===== src/rtl/riscv_defines.sv =====
// Shared RISC-V front-end definitions.
// Holds the default datapath width, the canonical NOP encoding
// (addi x0, x0, 0) and the fetch controller state encoding.
package riscv_defines;

  localparam int          WORD_WIDTH = 32;
  localparam logic [31:0] NOOP_INSTR = 32'h0000_0013;

  typedef enum logic [1:0] {
    IDLE,
    REQ,
    WAIT,
    HOLD
  } fetch_state_e;

endpackage


===== src/rtl/fetch_fifo.sv =====
// Small circular buffer for fetched {pc, instruction} pairs.
// Ports:
//   clk, rst_n        clock, asynchronous active-low reset
//   push_i, data_i    write an entry at the tail (ignored when full or flushing)
//   pop_i             drop the head entry (ignored when empty or flushing)
//   flush_i           discard every entry; wins over push and pop
//   data_o            head entry (stale contents when empty)
//   full_o, empty_o   occupancy flags
//   count_o           number of stored entries
module fetch_fifo #(
  parameter int  WIDTH = 64,
  parameter int  DEPTH = 2,
  localparam int AW    = $clog2(DEPTH)
) (
  input  logic             clk,
  input  logic             rst_n,
  input  logic             push_i,
  input  logic [WIDTH-1:0] data_i,
  input  logic             pop_i,
  input  logic             flush_i,
  output logic [WIDTH-1:0] data_o,
  output logic             full_o,
  output logic             empty_o,
  output logic [AW:0]      count_o
);

  logic [WIDTH-1:0] mem_q [DEPTH];
  logic [AW-1:0]    rd_ptr_q;
  logic [AW-1:0]    wr_ptr_q;
  logic [AW:0]      count_q;
  logic             do_push;
  logic             do_pop;

  assign full_o  = (count_q == (AW+1)'(DEPTH));
  assign empty_o = (count_q == '0);
  assign count_o = count_q;
  assign data_o  = mem_q[rd_ptr_q];

  assign do_push = push_i && !flush_i && !full_o;
  assign do_pop  = pop_i  && !flush_i && !empty_o;

  // Pointers wrap naturally because DEPTH is a power of two.
  always_ff @(posedge clk or negedge rst_n) begin
    if (!rst_n) begin
      rd_ptr_q <= '0;
      wr_ptr_q <= '0;
      count_q  <= '0;
    end else if (flush_i) begin
      rd_ptr_q <= '0;
      wr_ptr_q <= '0;
      count_q  <= '0;
    end else begin
      if (do_push) wr_ptr_q <= wr_ptr_q + AW'(1);
      if (do_pop)  rd_ptr_q <= rd_ptr_q + AW'(1);
      case ({do_push, do_pop})
        2'b10:   count_q <= count_q + (AW+1)'(1);
        2'b01:   count_q <= count_q - (AW+1)'(1);
        default: count_q <= count_q;
      endcase
    end
  end

  // Storage needs no reset; count decides what is valid.
  always_ff @(posedge clk) begin
    if (do_push) mem_q[wr_ptr_q] <= data_i;
  end

endmodule


===== src/rtl/instr_fetch_ctrl.sv =====
// Instruction fetch controller: issues one memory request at a time,
// buffers returned words with their PC and hands the head entry to ID.
// Ports:
//   clk, rst_n                          clock, asynchronous active-low reset
//   fetch_en_i, pc_start_address_i      core enable and boot PC
//   instr_req_o, instr_addr_o           memory request and address
//   instr_gnt_i, instr_rvalid_i,
//   instr_rdata_i                       memory grant / response
//   branch_i, branch_target_i           redirect from the core
//   stall_i                             ID hazard stall (blocks pop)
//   instr_valid_o, instr_o,
//   instr_pc_o, instr_pc_plus4_o        head instruction towards ID
module instr_fetch_ctrl #(
  parameter int WORD_WIDTH = riscv_defines::WORD_WIDTH,
  parameter int FIFO_DEPTH = 2
) (
  input  logic                  clk,
  input  logic                  rst_n,
  input  logic                  fetch_en_i,
  input  logic [WORD_WIDTH-1:0] pc_start_address_i,
  output logic                  instr_req_o,
  output logic [WORD_WIDTH-1:0] instr_addr_o,
  input  logic                  instr_gnt_i,
  input  logic                  instr_rvalid_i,
  input  logic [WORD_WIDTH-1:0] instr_rdata_i,
  input  logic                  branch_i,
  input  logic [WORD_WIDTH-1:0] branch_target_i,
  input  logic                  stall_i,
  output logic                  instr_valid_o,
  output logic [WORD_WIDTH-1:0] instr_o,
  output logic [WORD_WIDTH-1:0] instr_pc_o,
  output logic [WORD_WIDTH-1:0] instr_pc_plus4_o
);

  import riscv_defines::*;

  localparam int CW = $clog2(FIFO_DEPTH) + 1;

  fetch_state_e          state_q, state_d;
  logic [WORD_WIDTH-1:0] fetch_pc_q, fetch_pc_d;
  logic [WORD_WIDTH-1:0] req_pc_q, req_pc_d;
  logic                  discard_q, discard_d;
  logic                  started_q, started_d;

  logic                    push;
  logic                    pop;
  logic                    fifo_full;
  logic                    fifo_empty;
  logic [CW-1:0]           fifo_count;
  logic [CW-1:0]           count_next;
  logic                    room;
  logic [2*WORD_WIDTH-1:0] head;

  // Data is dropped when its transaction was redirected earlier or when the
  // redirect lands in the same cycle as the response.
  assign push = (state_q == WAIT) && instr_rvalid_i && !discard_q && !branch_i && !fifo_full;
  assign pop  = !fifo_empty && !stall_i && !branch_i;

  // Occupancy after this cycle's flush/push/pop, so a freed slot can be
  // refilled starting in the very next cycle.
  assign count_next = branch_i ? '0 : (fifo_count + CW'(push) - CW'(pop));
  assign room       = (count_next < CW'(FIFO_DEPTH));

  fetch_fifo #(
    .WIDTH (2*WORD_WIDTH),
    .DEPTH (FIFO_DEPTH)
  ) u_fifo (
    .clk     (clk),
    .rst_n   (rst_n),
    .push_i  (push),
    .data_i  ({req_pc_q, instr_rdata_i}),
    .pop_i   (pop),
    .flush_i (branch_i),
    .data_o  (head),
    .full_o  (fifo_full),
    .empty_o (fifo_empty),
    .count_o (fifo_count)
  );

  // State and PC registers.
  always_ff @(posedge clk or negedge rst_n) begin
    if (!rst_n) begin
      state_q    <= IDLE;
      fetch_pc_q <= '0;
      req_pc_q   <= '0;
      discard_q  <= 1'b0;
      started_q  <= 1'b0;
    end else begin
      state_q    <= state_d;
      fetch_pc_q <= fetch_pc_d;
      req_pc_q   <= req_pc_d;
      discard_q  <= discard_d;
      started_q  <= started_d;
    end
  end

  // Next-state logic. A redirect during REQ cannot withdraw the request, so
  // it is marked for discard immediately; fetch_pc then already holds the
  // target and must not advance when that stale request is granted.
  always_comb begin
    state_d    = state_q;
    fetch_pc_d = fetch_pc_q;
    req_pc_d   = req_pc_q;
    discard_d  = discard_q;
    started_d  = started_q;

    case (state_q)
      IDLE: begin
        if (fetch_en_i && room) begin
          state_d = REQ;
          if (!started_q) begin
            fetch_pc_d = pc_start_address_i;
            started_d  = 1'b1;
          end
        end
      end
      REQ: begin
        if (branch_i) discard_d = 1'b1;
        if (instr_gnt_i) begin
          state_d = WAIT;
          if (!discard_q) fetch_pc_d = fetch_pc_q + WORD_WIDTH'(4);
        end
      end
      WAIT: begin
        if (instr_rvalid_i) begin
          discard_d = 1'b0;
          if (!fetch_en_i) state_d = IDLE;
          else if (room)   state_d = REQ;
          else             state_d = HOLD;
        end else if (branch_i) begin
          discard_d = 1'b1;
        end
      end
      HOLD: begin
        if (!fetch_en_i) state_d = IDLE;
        else if (room)   state_d = REQ;
      end
      default: state_d = IDLE;
    endcase

    if (branch_i) begin
      fetch_pc_d = branch_target_i;
      started_d  = 1'b1;
    end

    // req_pc doubles as the address register: captured on entry to REQ and
    // held through the grant, so it is the issued address during WAIT.
    if ((state_q != REQ) && (state_d == REQ)) req_pc_d = fetch_pc_d;
  end

  assign instr_req_o      = (state_q == REQ);
  assign instr_addr_o     = req_pc_q;
  assign instr_valid_o    = !fifo_empty;
  assign instr_o          = fifo_empty ? WORD_WIDTH'(NOOP_INSTR) : head[WORD_WIDTH-1:0];
  assign instr_pc_o       = fifo_empty ? '0 : head[2*WORD_WIDTH-1:WORD_WIDTH];
  assign instr_pc_plus4_o = instr_pc_o + WORD_WIDTH'(4);

endmodule


===== config.mk =====
export PLATFORM = asap7
export DESIGN_NAME = instr_fetch_ctrl
export DESIGN_NICKNAME = d
export VERILOG_FILES = /design/src/rtl/riscv_defines.sv /design/src/rtl/fetch_fifo.sv /design/src/rtl/instr_fetch_ctrl.sv
export SDC_FILE = /design/constraint.sdc
export NUM_CORES = 1
export LEC_CHECK = 0
export ABC_AREA = 1
export BUFFER_PORTS_ARGS = -buffer_cell BUFx4_ASAP7_75t_R
export CAP_MARGIN = 20
export CELL_PAD_IN_SITES_DETAIL_PLACEMENT = 0
export CELL_PAD_IN_SITES_GLOBAL_PLACEMENT = 1
export CORE_MARGIN = 1.2
export CORE_UTILIZATION = 40
export CORNER = BC
export DETAILED_ROUTE_END_ITERATION = 12
export GPL_ROUTABILITY_DRIVEN = 0
export GPL_TIMING_DRIVEN = 0
export PLACE_DENSITY_LB_ADDON = 0.1
export SLEW_MARGIN = 20
export SYNTH_ARGS = -nofsm -noshare
export SYNTH_HDL_FRONTEND = slang
export SYNTH_SLANG_ARGS = --single-unit

===== constraint.sdc =====
# times in ps, capacitances in fF
create_clock -name clk -period 338 [get_ports clk]
set_input_delay 67.6 -clock clk [delete_from_list [all_inputs] [get_ports clk]]
set_output_delay 67.6 -clock clk [all_outputs]
set_load 1 [all_outputs]

==> impl_metrics.yaml, run 1 <==
pwr:
  power_leakage_nw: 146
  power_w: 0.00460
  p_per_area_mw_per_mm2: 20000
  sequentialPowerShare: 0.329
  p_int_w: 0.00285
  p_sw_frac: 0.381
  clkPwrFrac: 0.162
  ir_drop_mv: 7.77
  p_switching_w: 0.00175
  combPwrFrac: 0.509
worst_setup_path:
  cp_cell_sequence: "AND2x4 -> BUFx6f -> BUFx3 -> AO21x1 -> AOI21x1 -> AND2x2 -> NAND2x1 -> BUFx3 -> NOR2x1 -> AO21x1 -> AND2x2 -> BUFx4"
  start_kind: "flip-flop"
  crit_path_end_kind: "primary output"
  critPathMaxFanout: 7
  slowest_delay_ps: 58
  crit_buf_inv: 4
  crit_family: "simple AND/OR/NAND/NOR gates"
  cp_slowest_cell: "DFFASRHQNx1"
  cp.required_ps: 270
  crit_arrival_ps: 325
  crit_type: "flip-flop to primary output"
global_routing:
  grt_pass1_wl_um: 7270
  overflow: 0
  gr-usage-all-layers: 0.105
  grt_max_degree: 73
  grt_pass1_vias: 12600
route:
  wl_m3_um: 2290
  num_vias: 13900
  wirelength_m2_um: 2050
  wl_m4_um: 410
  drcViolationCount: 0
  drt_iter0_drc: 233
  wire_per_inst_um: 2.46
  ant_nets: 0
  routed_wl_um: 4940
  dr.pass1.iters: 4
  viasPerCell: 6.91
layout:
  diodes: 0
  area_growth_pct: 27.1
  finalNonFillerCells: 2010
  final_cell_mix: "218 x INVx1, 176 x BUFx4, 137 x NAND2x1"
  final_common_cell: "INVx1"
  nets: 1944
  drive_above_1_share: 0.353
  nFillCells: 2533
outcome:
  violations: "negative setup slack"
  outcome: "finished, violations left"
floorplan:
  dieArea_um2: 560
  io_pins: 233
  core_area_um2: 446
  initial_utilization: 0.405
  rows: 78
  die_x_um: 23.7
  die_y_um: 23.7
sta:
  max_freq_mhz: 2550
  layout_setup_ws_ps: -54.6
  min_period_ps: 393
  rsz0062_at_grt: "yes"
  hold_viol_final: 0
  tightest_slew_ps: 181
  finClkSkew_ps: 5.56
  slew_headroom: 0.433
  period_share: 1.16
  fin_setup_tns_ps: -1793
  setup_viol: 63
  slew_violations: 0
  whs_ps: 15.8
logic_synthesis:
  netlist_instances: 1473
  synthesis.area_um2: 181
  ys_ff_latch: 200
  synth_area_per_cell_um2: 0.123
  yosys_warnings: 1
  yosysSeqAreaShare: 0.358
  netlist-cell-type-count: 40
clock_network:
  clkTransAtPathRegs_ps: 15
  numCtsBuffers: 17
  tritoncts: "done"
  clockRootBuffer: "BUFx4"
  htreeDepth: 4
  clock_path_buffers: 2
  insertion_delay_ps: 67
  cts.sinks: 200
placed_design:
  port_buffers: 231
  dp_hpwl_um: 3860
  placed_cells: 1931
job:
  maxCapViolCount: 0
min_path:
  min-delay-path-class: "primary input to asynchronous set/reset pin"
cells by family (layout without fill, tap and decap cells):
family	count (synthesis)	in the layout	synth area share
compound gates	454	454	0.269
simple gates	465	465	0.250
xor+xnor	23	23	0.0207
other cells	1	72	0.000242
flops	200	200	0.358
buf+inv	330	640	0.103
sequential cells by signal (all words and copies together) (netlist names):
name,count
u_fifo.mem_q,128
fetch_pc_q,32
instr_addr_o,32
state_q,2
u_fifo.count_o,2
discard_q,1
started_q,1
u_fifo.rd_ptr_q,1
u_fifo.wr_ptr_q,1
per-stage QoR:
| step | area [um^2] | worst slack [ps] | utilization |
|---|---|---|---|
| final | 230 | -54.6 | 0.515 |
| after global routing | 230 | -67.5 | 0.515 |
| after CTS | 222 | -59.3 | 0.499 |
| after detailed placement | 212 | -22.1 | 0.476 |
| after global placement | 212 | -21.4 | 0.476 |
| after floorplan | 184 | 25.2 | - |
synthesized netlist by cell type, drive strengths merged:
library cell / instances / area, um^2
INV: 222 / 9.86
NAND2: 156 / 13.9
NOR2: 140 / 12.5
DFFHQN: 128 / 37.3
AO21: 125 / 10.9
AOI21: 116 / 13.5
BUF: 108 / 8.70
OAI21: 85 / 9.91
OA21: 82 / 8.37
DFFASRHQN: 72 / 27.3
AND3: 64 / 5.60
AND2: 53 / 4.81
NAND3: 37 / 6.33
OA211: 37 / 4.32
XOR2: 18 / 2.90
AND4: 6 / 0.612
AOI211: 6 / 1.05
NOR3: 6 / 1.22
XNOR2: 5 / 0.831
OR2: 2 / 0.175
AO221: 1 / 0.146
AO22: 1 / 0.131
AOI22: 1 / 0.146
OR3: 1 / 0.0875
TIEHI: 1 / 0.0437
layout make-up:
| type | instances | area [um^2] | area share |
|---|---|---|---|
| Clock buffer | 22 | 4.34 | 0.0189 |
| Timing Repair Buffer | 289 | 32.6 | 0.142 |
| Multi-Input combinational cell | 942 | 99.6 | 0.434 |
| Buffer | 97 | 9.71 | 0.0423 |
| Sequential cell | 200 | 64.6 | 0.281 |
| Clock inverter | 10 | 1.22 | 0.00533 |
| Tie cell | 72 | 3.15 | 0.0137 |
| Inverter | 222 | 9.87 | 0.0430 |
| Tap cell | 156 | 4.55 | 0.0198 |
worst paths after layout:
path                                          start                    to  slack (ps)  depth (start not counted)
worst max-delay path              u_fifo.count_o[1]  instr_pc_plus4_o[26]         -55                         12
max in group asynchronous                     rst_n         fetch_pc_q[4]         267                          1
min in group clk                  instr_rdata_i[22]   u_fifo.mem_q[1][22]          19                          2
worst max register to register    u_fifo.count_o[1]      instr_addr_o[22]          36                         14
worst min register to register  u_fifo.mem_q[0][12]   u_fifo.mem_q[0][12]          45                          2
worst min-delay path                          rst_n      instr_addr_o[16]          16                          1
power groups by stage:
stage	sequential, W	clock [W]	combinational (W)
after floorplan	0.00152	0	0.00158
after global placement	0.00154	0	0.00218
after detailed placement	0.00154	0	0.00219
after CTS	0.00151	0.000752	0.00226
after global routing	0.00153	0.000778	0.00246
final	0.00151	0.000743	0.00234
repair_timing:
item / in CTS / in global routing
cloned: 1 / 7
setup endpoints to repair: 72 / 55
endpoints found under the hold margin: 0 / 0
resized for setup: 70 / 149
setup buffers: 33 / 19
hold buffers: 0 / 0
pin swaps: 32 / 40
per-layer routing:
layer / up-vias / global-route usage / part of all wire
M1: 5371 / - / -
M2: 7634 / 0.256 / 0.42
M3: 752 / 0.200 / 0.46
M4: 139 / 0.0268 / 0.083
M5: 0 / 0.0297 / 0.038
M6: 0 / 0 / 0
M7: - / 0 / 0
Note: power is estimated with default switching activity, not from simulation.
==> run 2, diff against run 1 <==
--- a/config.mk
+++ b/config.mk
@@ -5,7 +5,6 @@
 export SDC_FILE = /design/constraint.sdc
 export NUM_CORES = 1
 export LEC_CHECK = 0
-export ABC_AREA = 1
 export BUFFER_PORTS_ARGS = -buffer_cell BUFx4_ASAP7_75t_R
 export CAP_MARGIN = 20
 export CELL_PAD_IN_SITES_DETAIL_PLACEMENT = 0
==> run 2 against run 1 <==
Effect of this change:
- the run still ends with negative setup slack unresolved
- wire length decreased by 7.4%
- synthesized area fell by 10%
- via count is 7.3% lower
- largest power group is now sequential cells
- cell count shrank 13%
- count of clock-buffer cells in the layout rose by 3
- maximum frequency down 0.57%
==> impl_metrics.yaml, run 2 <==
logic_synthesis:
  yosys_warnings: 1
  synth_ff_type: "DFFHQNx1"
  yosys.area.top_type: "DFFHQNx1"
  netlist-cell-type-count: 46
  netlist_instances: 1259
  synthesis.area_um2: 162
  synth_area_per_cell_um2: 0.129
  ys_top_cells_by_count: "138 x NAND2x1, 128 x DFFHQNx1, 121 x INVx1, 111 x BUFx2, 101 x OA21x2"
  synth.most_common_cell: "NAND2x1"
  async_flop_share: 0.360
  synth_top_area_frac: 0.230
  yosysSeqAreaShare: 0.398
  ys_ff_latch: 200
  synthTopCellsByArea: "DFFHQNx1 23%, DFFASRHQNx1 17%, NAND2x1 7.4%"
job:
  maxCapViolCount: 0
floorplan:
  io_pins: 233
  die_y_um: 22.6
  die_x_um: 22.6
  rows: 74
  core_area_um2: 401
  dieArea_um2: 509
  initial_utilization: 0.405
pwr:
  p_per_area_mw_per_mm2: 18600
  power_w: 0.00379
  ir_drop_mv: 5.49
  power_leakage_nw: 140
route:
  drt_iter0_drc: 217
  ant_nets: 0
  dr.pass1.iters: 4
  num_vias: 12900
  drcViolationCount: 0
  wire_per_inst_um: 2.60
  routed_wl_um: 4570
  viasPerCell: 7.33
min_path:
  min-delay-path-class: "primary input to asynchronous set/reset pin"
sta:
  layout_setup_ws_ps: -56.9
  tightest_slew_ps: 181
  slew_headroom: 0.435
  setup_viol: 68
  period_share: 1.17
  hold_viol_final: 0
  finClkSkew_ps: 4.98
  rsz0062_at_grt: "yes"
  max_freq_mhz: 2530
  slew_violations: 0
  min_period_ps: 395
clock_network:
  tritoncts: "done"
  clockRootBuffer: "BUFx4"
  clock_path_buffers: 2
  htreeDepth: 4
  cts.sinks: 200
  clkTransAtPathRegs_ps: 15
  numCtsBuffers: 17
  insertion_delay_ps: 67
  hold_buffers: 0
layout:
  largest_reg_flops: 128
  design_area_um2: 204
  finalNonFillerCells: 1756
  diodes: 0
  area_growth_pct: 25.7
  final_cell_mix: "225 x BUFx4, 137 x NAND2x1, 128 x DFFHQNx1"
  largest_register: "u_fifo.mem_q"
  final_common_cell: "BUFx4"
  nFillCells: 2243
  drive_above_1_share: 0.442
  nets: 1699
placed_design:
  placed_cells: 1710
  place_ws_ps: -29.7
  dpl_cell_area_um2: 194
  dp_hpwl_um: 3500
  port_buffers: 232
worst_setup_path:
  critPathMaxFanout: 6
  cp.required_ps: 270
  start_kind: "flip-flop"
  crit_type: "flip-flop to primary output"
  crit_path_end_kind: "primary output"
  crit_arrival_ps: 327
global_routing:
  m3_usage: 0.203
  grtUsagem2: 0.266
  grt_pass1_vias: 11400
  gr-usage-all-layers: 0.106
  overflow: 0
  use_m4: 0.0277
  grt_max_degree: 73
  grt_pass1_wl_um: 6690
  grt-busiest-layer: "M2"
outcome:
  outcome: "finished, violations left"
  violations: "negative setup slack"
==> run 2: changes by cell type in the layout (fill, tap and decap cells not counted), sizes merged, moves of 36 or more <==
| cell | delta |
|---|---|
| INV | -104 |
| AOI21 | -98 |
| NOR2 | -89 |
| OAI21 | -70 |
| OR3 | +70 |
| OA211 | +37 |
| AND3 | -36 |
==> run 2: power by group <==
group          leakage (nW)  total, W  switching [W]  internal (W)
Combinational           107   0.00149       0.000700      0.000789
Sequential             27.6   0.00150       0.000204       0.00129
Clock                  5.55  0.000804       0.000351      0.000454
==> run 2: critical path, stage by stage (launching register included) <==
cell and delay, ps:
DFFASRHQNx1 43, BUFx6f 19, BUFx6f 15, BUFx6f 13
NAND2x1 7, OA211x2 23, AND2x4 15, AND5x2 27
AND3x1 22, BUFx6f 15, AND4x1 24, XOR2x1 16
BUFx4 18
==> run 2: path summary, 6_finish.rpt <==
path / from / end / slack [ps] / cells past startpoint
setup / recovery: u_fifo.rd_ptr_q / instr_pc_plus4_o[31] / -57 / 12
hold / removal: rst_n / instr_addr_o[13] / 16 / 1
setup reg to reg: state_q[1] / instr_addr_o[24] / 29 / 10
hold reg to reg: instr_addr_o[16] / instr_addr_o[16] / 39 / 1
max in group asynchronous: rst_n / fetch_pc_q[29] / 263 / 1
min in group clk: branch_target_i[26] / fetch_pc_q[26] / 19 / 3
==> run 2: area by class of cell <==
class,instances,area (um^2),share of cell area
plain buffers,106,9.81,0.0481
tie cells,72,3.15,0.0154
multi-input cells,811,83.5,0.409
flip-flops and latches,200,64.6,0.316
well taps,148,4.32,0.0211
clock inverters,6,0.802,0.00393
clock buffers,25,5.29,0.0259
inverters,122,5.39,0.0264
repair buffers,266,27.3,0.134
==> run 2: metrics by stage <==
| stage | hold slack [ps] | util | setup TNS, ps |
|---|---|---|---|
| 2_1_floorplan | 37.3 | - | 0 |
| 3_3_place_gp | 38.9 | 0.482 | -499 |
| 3_5_place_dp | 39.0 | 0.482 | -521 |
| 4_1_cts | 16.1 | 0.501 | -2493 |
| 5_1_grt | 12.3 | 0.509 | -2606 |
| 6_report | 16.4 | 0.509 | -1732 |
==> run 2: repair_timing <==
action                     in CTS  in global routing
setup endpoints to repair      75                 74
gates cloned                    1                  1
setup buffers                  12                 21
pin swaps                      11                 22
gates resized for setup        44                 40
==> run 2: metal layers <==
metal | wire length, um | vias up
M7 | 0 | -
M6 | 0 | 0
M5 | 131 | 0
M4 | 373 | 154
M3 | 2120 | 732
M2 | 1950 | 7138
M1 | - | 4855
==> run 2: cells by family after synthesis <==
family	after synthesis	synth area share
flip-flops	200	0.398
buffers and inverters	247	0.0941
AND/OR/NAND/NOR	424	0.239
other	1	0.000269
XOR/XNOR	31	0.0309
AO/OA/AOI/OAI	356	0.238
==> run 3, diff against run 2 <==
--- a/config.mk
+++ b/config.mk
@@ -12,9 +12,9 @@
 export CORE_MARGIN = 1.2
 export CORE_UTILIZATION = 40
 export CORNER = BC
+export CTS_BUF_LIST = BUFx8_ASAP7_75t_R
 export DETAILED_ROUTE_END_ITERATION = 12
 export GPL_ROUTABILITY_DRIVEN = 0
-export GPL_TIMING_DRIVEN = 0
 export PLACE_DENSITY_LB_ADDON = 0.1
 export SLEW_MARGIN = 20
 export SYNTH_ARGS = -nofsm -noshare
==> run 3 against run 2 <==
Effect of this change:
- the flow still finishes with violations (negative setup slack)
- via count shrank 4.4%
- maximum frequency rose by 6.0%
- critical path depth fell by 2
- count of clock-buffer cells in the layout fell by 8
- largest power group unchanged
- clock skew is 0.33 ps lower
- die area did not move
- clock power shrank 27%
- global-route usage shrank 0.84 points
- power down 6.6%
==> impl_metrics.yaml, run 3 (synthesis results as in run 2) <==
outcome:
  outcome: "finished, violations left"
  violations: "negative setup slack"
worst_setup_path:
  reg2reg_from: "fetch_pc_q[11]"
  worst-r2r-setup-slack_ps: 50
  crit_arrival_ps: 305
  cpMostUsedCell: "BUFx6f"
  crit_path_end: "instr_pc_plus4_o[31]"
  reg2reg_to: "instr_addr_o[28]"
  worstSetupPathDepth: 10
  crit_type: "flip-flop to primary output"
  crit_path_end_kind: "primary output"
  start_kind: "flip-flop"
  slowest_delay_ps: 53
  crit_family: "simple AND/OR/NAND/NOR gates"
  cp_slowest_cell: "DFFASRHQNx1"
  critPathMaxFanout: 6
  cp.required_ps: 270
  reg2reg_depth: 7
  crit_buf_inv: 3
  worstSetupStartpoint: "u_fifo.rd_ptr_q"
  cp_cell_sequence: "BUFx6f -> BUFx6f -> NAND2x1 -> OA211x2 -> AND2x4 -> AND5x2 -> AND3x4 -> AND4x1 -> XOR2x1 -> BUFx4f"
sta:
  max_freq_mhz: 2680
  whs_ps: 29.7
  min_period_ps: 373
  slew_headroom: 0.453
  slew_violations: 0
  layout_setup_ws_ps: -34.7
  tightest_slew_ps: 175
  rsz0062_at_grt: "yes"
  setup_viol: 21
  hold_viol_final: 0
  period_share: 1.10
  finClkSkew_ps: 4.65
  fin_setup_tns_ps: -511
global_routing:
  gr-usage-all-layers: 0.0979
  grt_pass1_wl_um: 6270
  grt_max_degree: 73
  overflow: 0
  grt_pass1_vias: 10800
route:
  wirelength_m2_um: 1850
  viasPerCell: 7.30
  num_vias: 12300
  drcViolationCount: 0
  drt_iter0_drc: 290
  dr.pass1.iters: 4
  routed_wl_um: 4190
  wl_m3_um: 1850
  wire_per_inst_um: 2.48
  ant_nets: 0
  wl_m4_um: 341
layout:
  nFillCells: 2195
  drive_above_1_share: 0.420
  final_cell_mix: "214 x BUFx4, 129 x NAND2x1, 128 x DFFHQNx1"
  multiInputGateArea_um2: 84.2
  final_common_cell: "BUFx4"
  final_util: 0.493
  area_growth_pct: 21.9
  seq_area_um2: 64.6
  largest_register: "u_fifo.mem_q"
  diodes: 0
  nets: 1629
  largest_reg_flops: 128
clock_network:
  clockRootBuffer: "BUFx8"
  tritoncts: "done"
  insertion_delay_ps: 52
  cts.sinks: 200
  clock_path_buffers: 2
  htreeDepth: 4
  clkTransAtPathRegs_ps: 17
  numCtsBuffers: 17
floorplan:
  io_pins: 233
  initial_utilization: 0.405
  die_x_um: 22.6
  rows: 74
  core_area_um2: 401
  die_y_um: 22.6
  dieArea_um2: 509
job:
  maxCapViolCount: 0
pwr:
  power_leakage_nw: 134
  p_per_area_mw_per_mm2: 17900
  ir_drop_mv: 4.50
min_path:
  min-delay-path-class: "primary input to asynchronous set/reset pin"
placed_design:
  port_buffers: 232
  dp_hpwl_um: 3060
run 3: cell types whose count changed in the layout (fill, tap and decap cells not counted), moves of 4 or more:
| cell | delta |
|---|---|
| BUFx4 | -11 |
| BUFx3 | +11 |
| NAND2x2 | +8 |
| NAND2x1 | -8 |
| BUFx6f | +8 |
| BUFx10 | -16 |
| INVx1 | +4 |
| BUFx2 | -81 |
| BUFx8 | +18 |
run 3: worst min path at each step:
stage / from / end / slack (ps) / depth (start not counted)
after floorplan: instr_addr_o[26] / instr_addr_o[26] / 37 / 1
after global placement: instr_addr_o[16] / instr_addr_o[16] / 39 / 1
after detailed placement: instr_addr_o[16] / instr_addr_o[16] / 40 / 1
after CTS: branch_target_i[31] / fetch_pc_q[31] / 30 / 2
after global routing: rst_n / instr_addr_o[14] / 28 / 1
final: rst_n / instr_addr_o[14] / 30 / 1
run 3: area by class of cell:
class | count | area share
clock buffer | 17 | 0.0150
clock inverter | 15 | 0.00574
tie | 72 | 0.0159
inverter | 122 | 0.0271
multi-input combinational | 811 | 0.425
tap | 148 | 0.0218
timing repair buffer | 302 | 0.163
sequential | 200 | 0.326
run 3: through the flow:
stage          area, um^2  worst slack (ps)  total power [W]  instances
2_1_floorplan         166              14.6          0.00258       1330
3_3_place_gp          188              10.0          0.00296       1628
3_5_place_dp          188              6.89          0.00296       1628
4_1_cts               197             -37.8          0.00355       1683
5_1_grt               198             -46.5          0.00367       1687
6_report              198             -34.7          0.00354       1687
run 3: worst register-to-register path: stages (launching register included):
cell and delay (ps):
DFFASRHQNx1 57, OR4x1 48, OR4x1 41, OR4x1 40
OR4x1 35, NAND3x1 15, OA211x2 22, OA22x2 16
run 3: timing repair:
action                                  in CTS  in global routing
pin swaps                                   38                 16
setup buffers                               20                  4
endpoints found under the setup margin      27                 47
cloned                                       3                  1
gates resized for setup                     73                 12
hold buffers                                 0                  0
run 3: report_power, final:
part	switching, W	leakage, nW	internal (W)
logic	0.000669	104	0.000775
clock network	0.000336	3.37	0.000250
registers	0.000219	27.6	0.00129
total	0.00122	134	0.00232
run 3: layer usage:
layer / up-vias / global-route usage / share of wire
M7: - / 0 / 0
M6: 0 / 0 / 0
M3: 641 / 0.177 / 0.44
M1: 4714 / - / -
M2: 6821 / 0.249 / 0.44
M5: 0 / 0.0249 / 0.033
M4: 142 / 0.0307 / 0.081
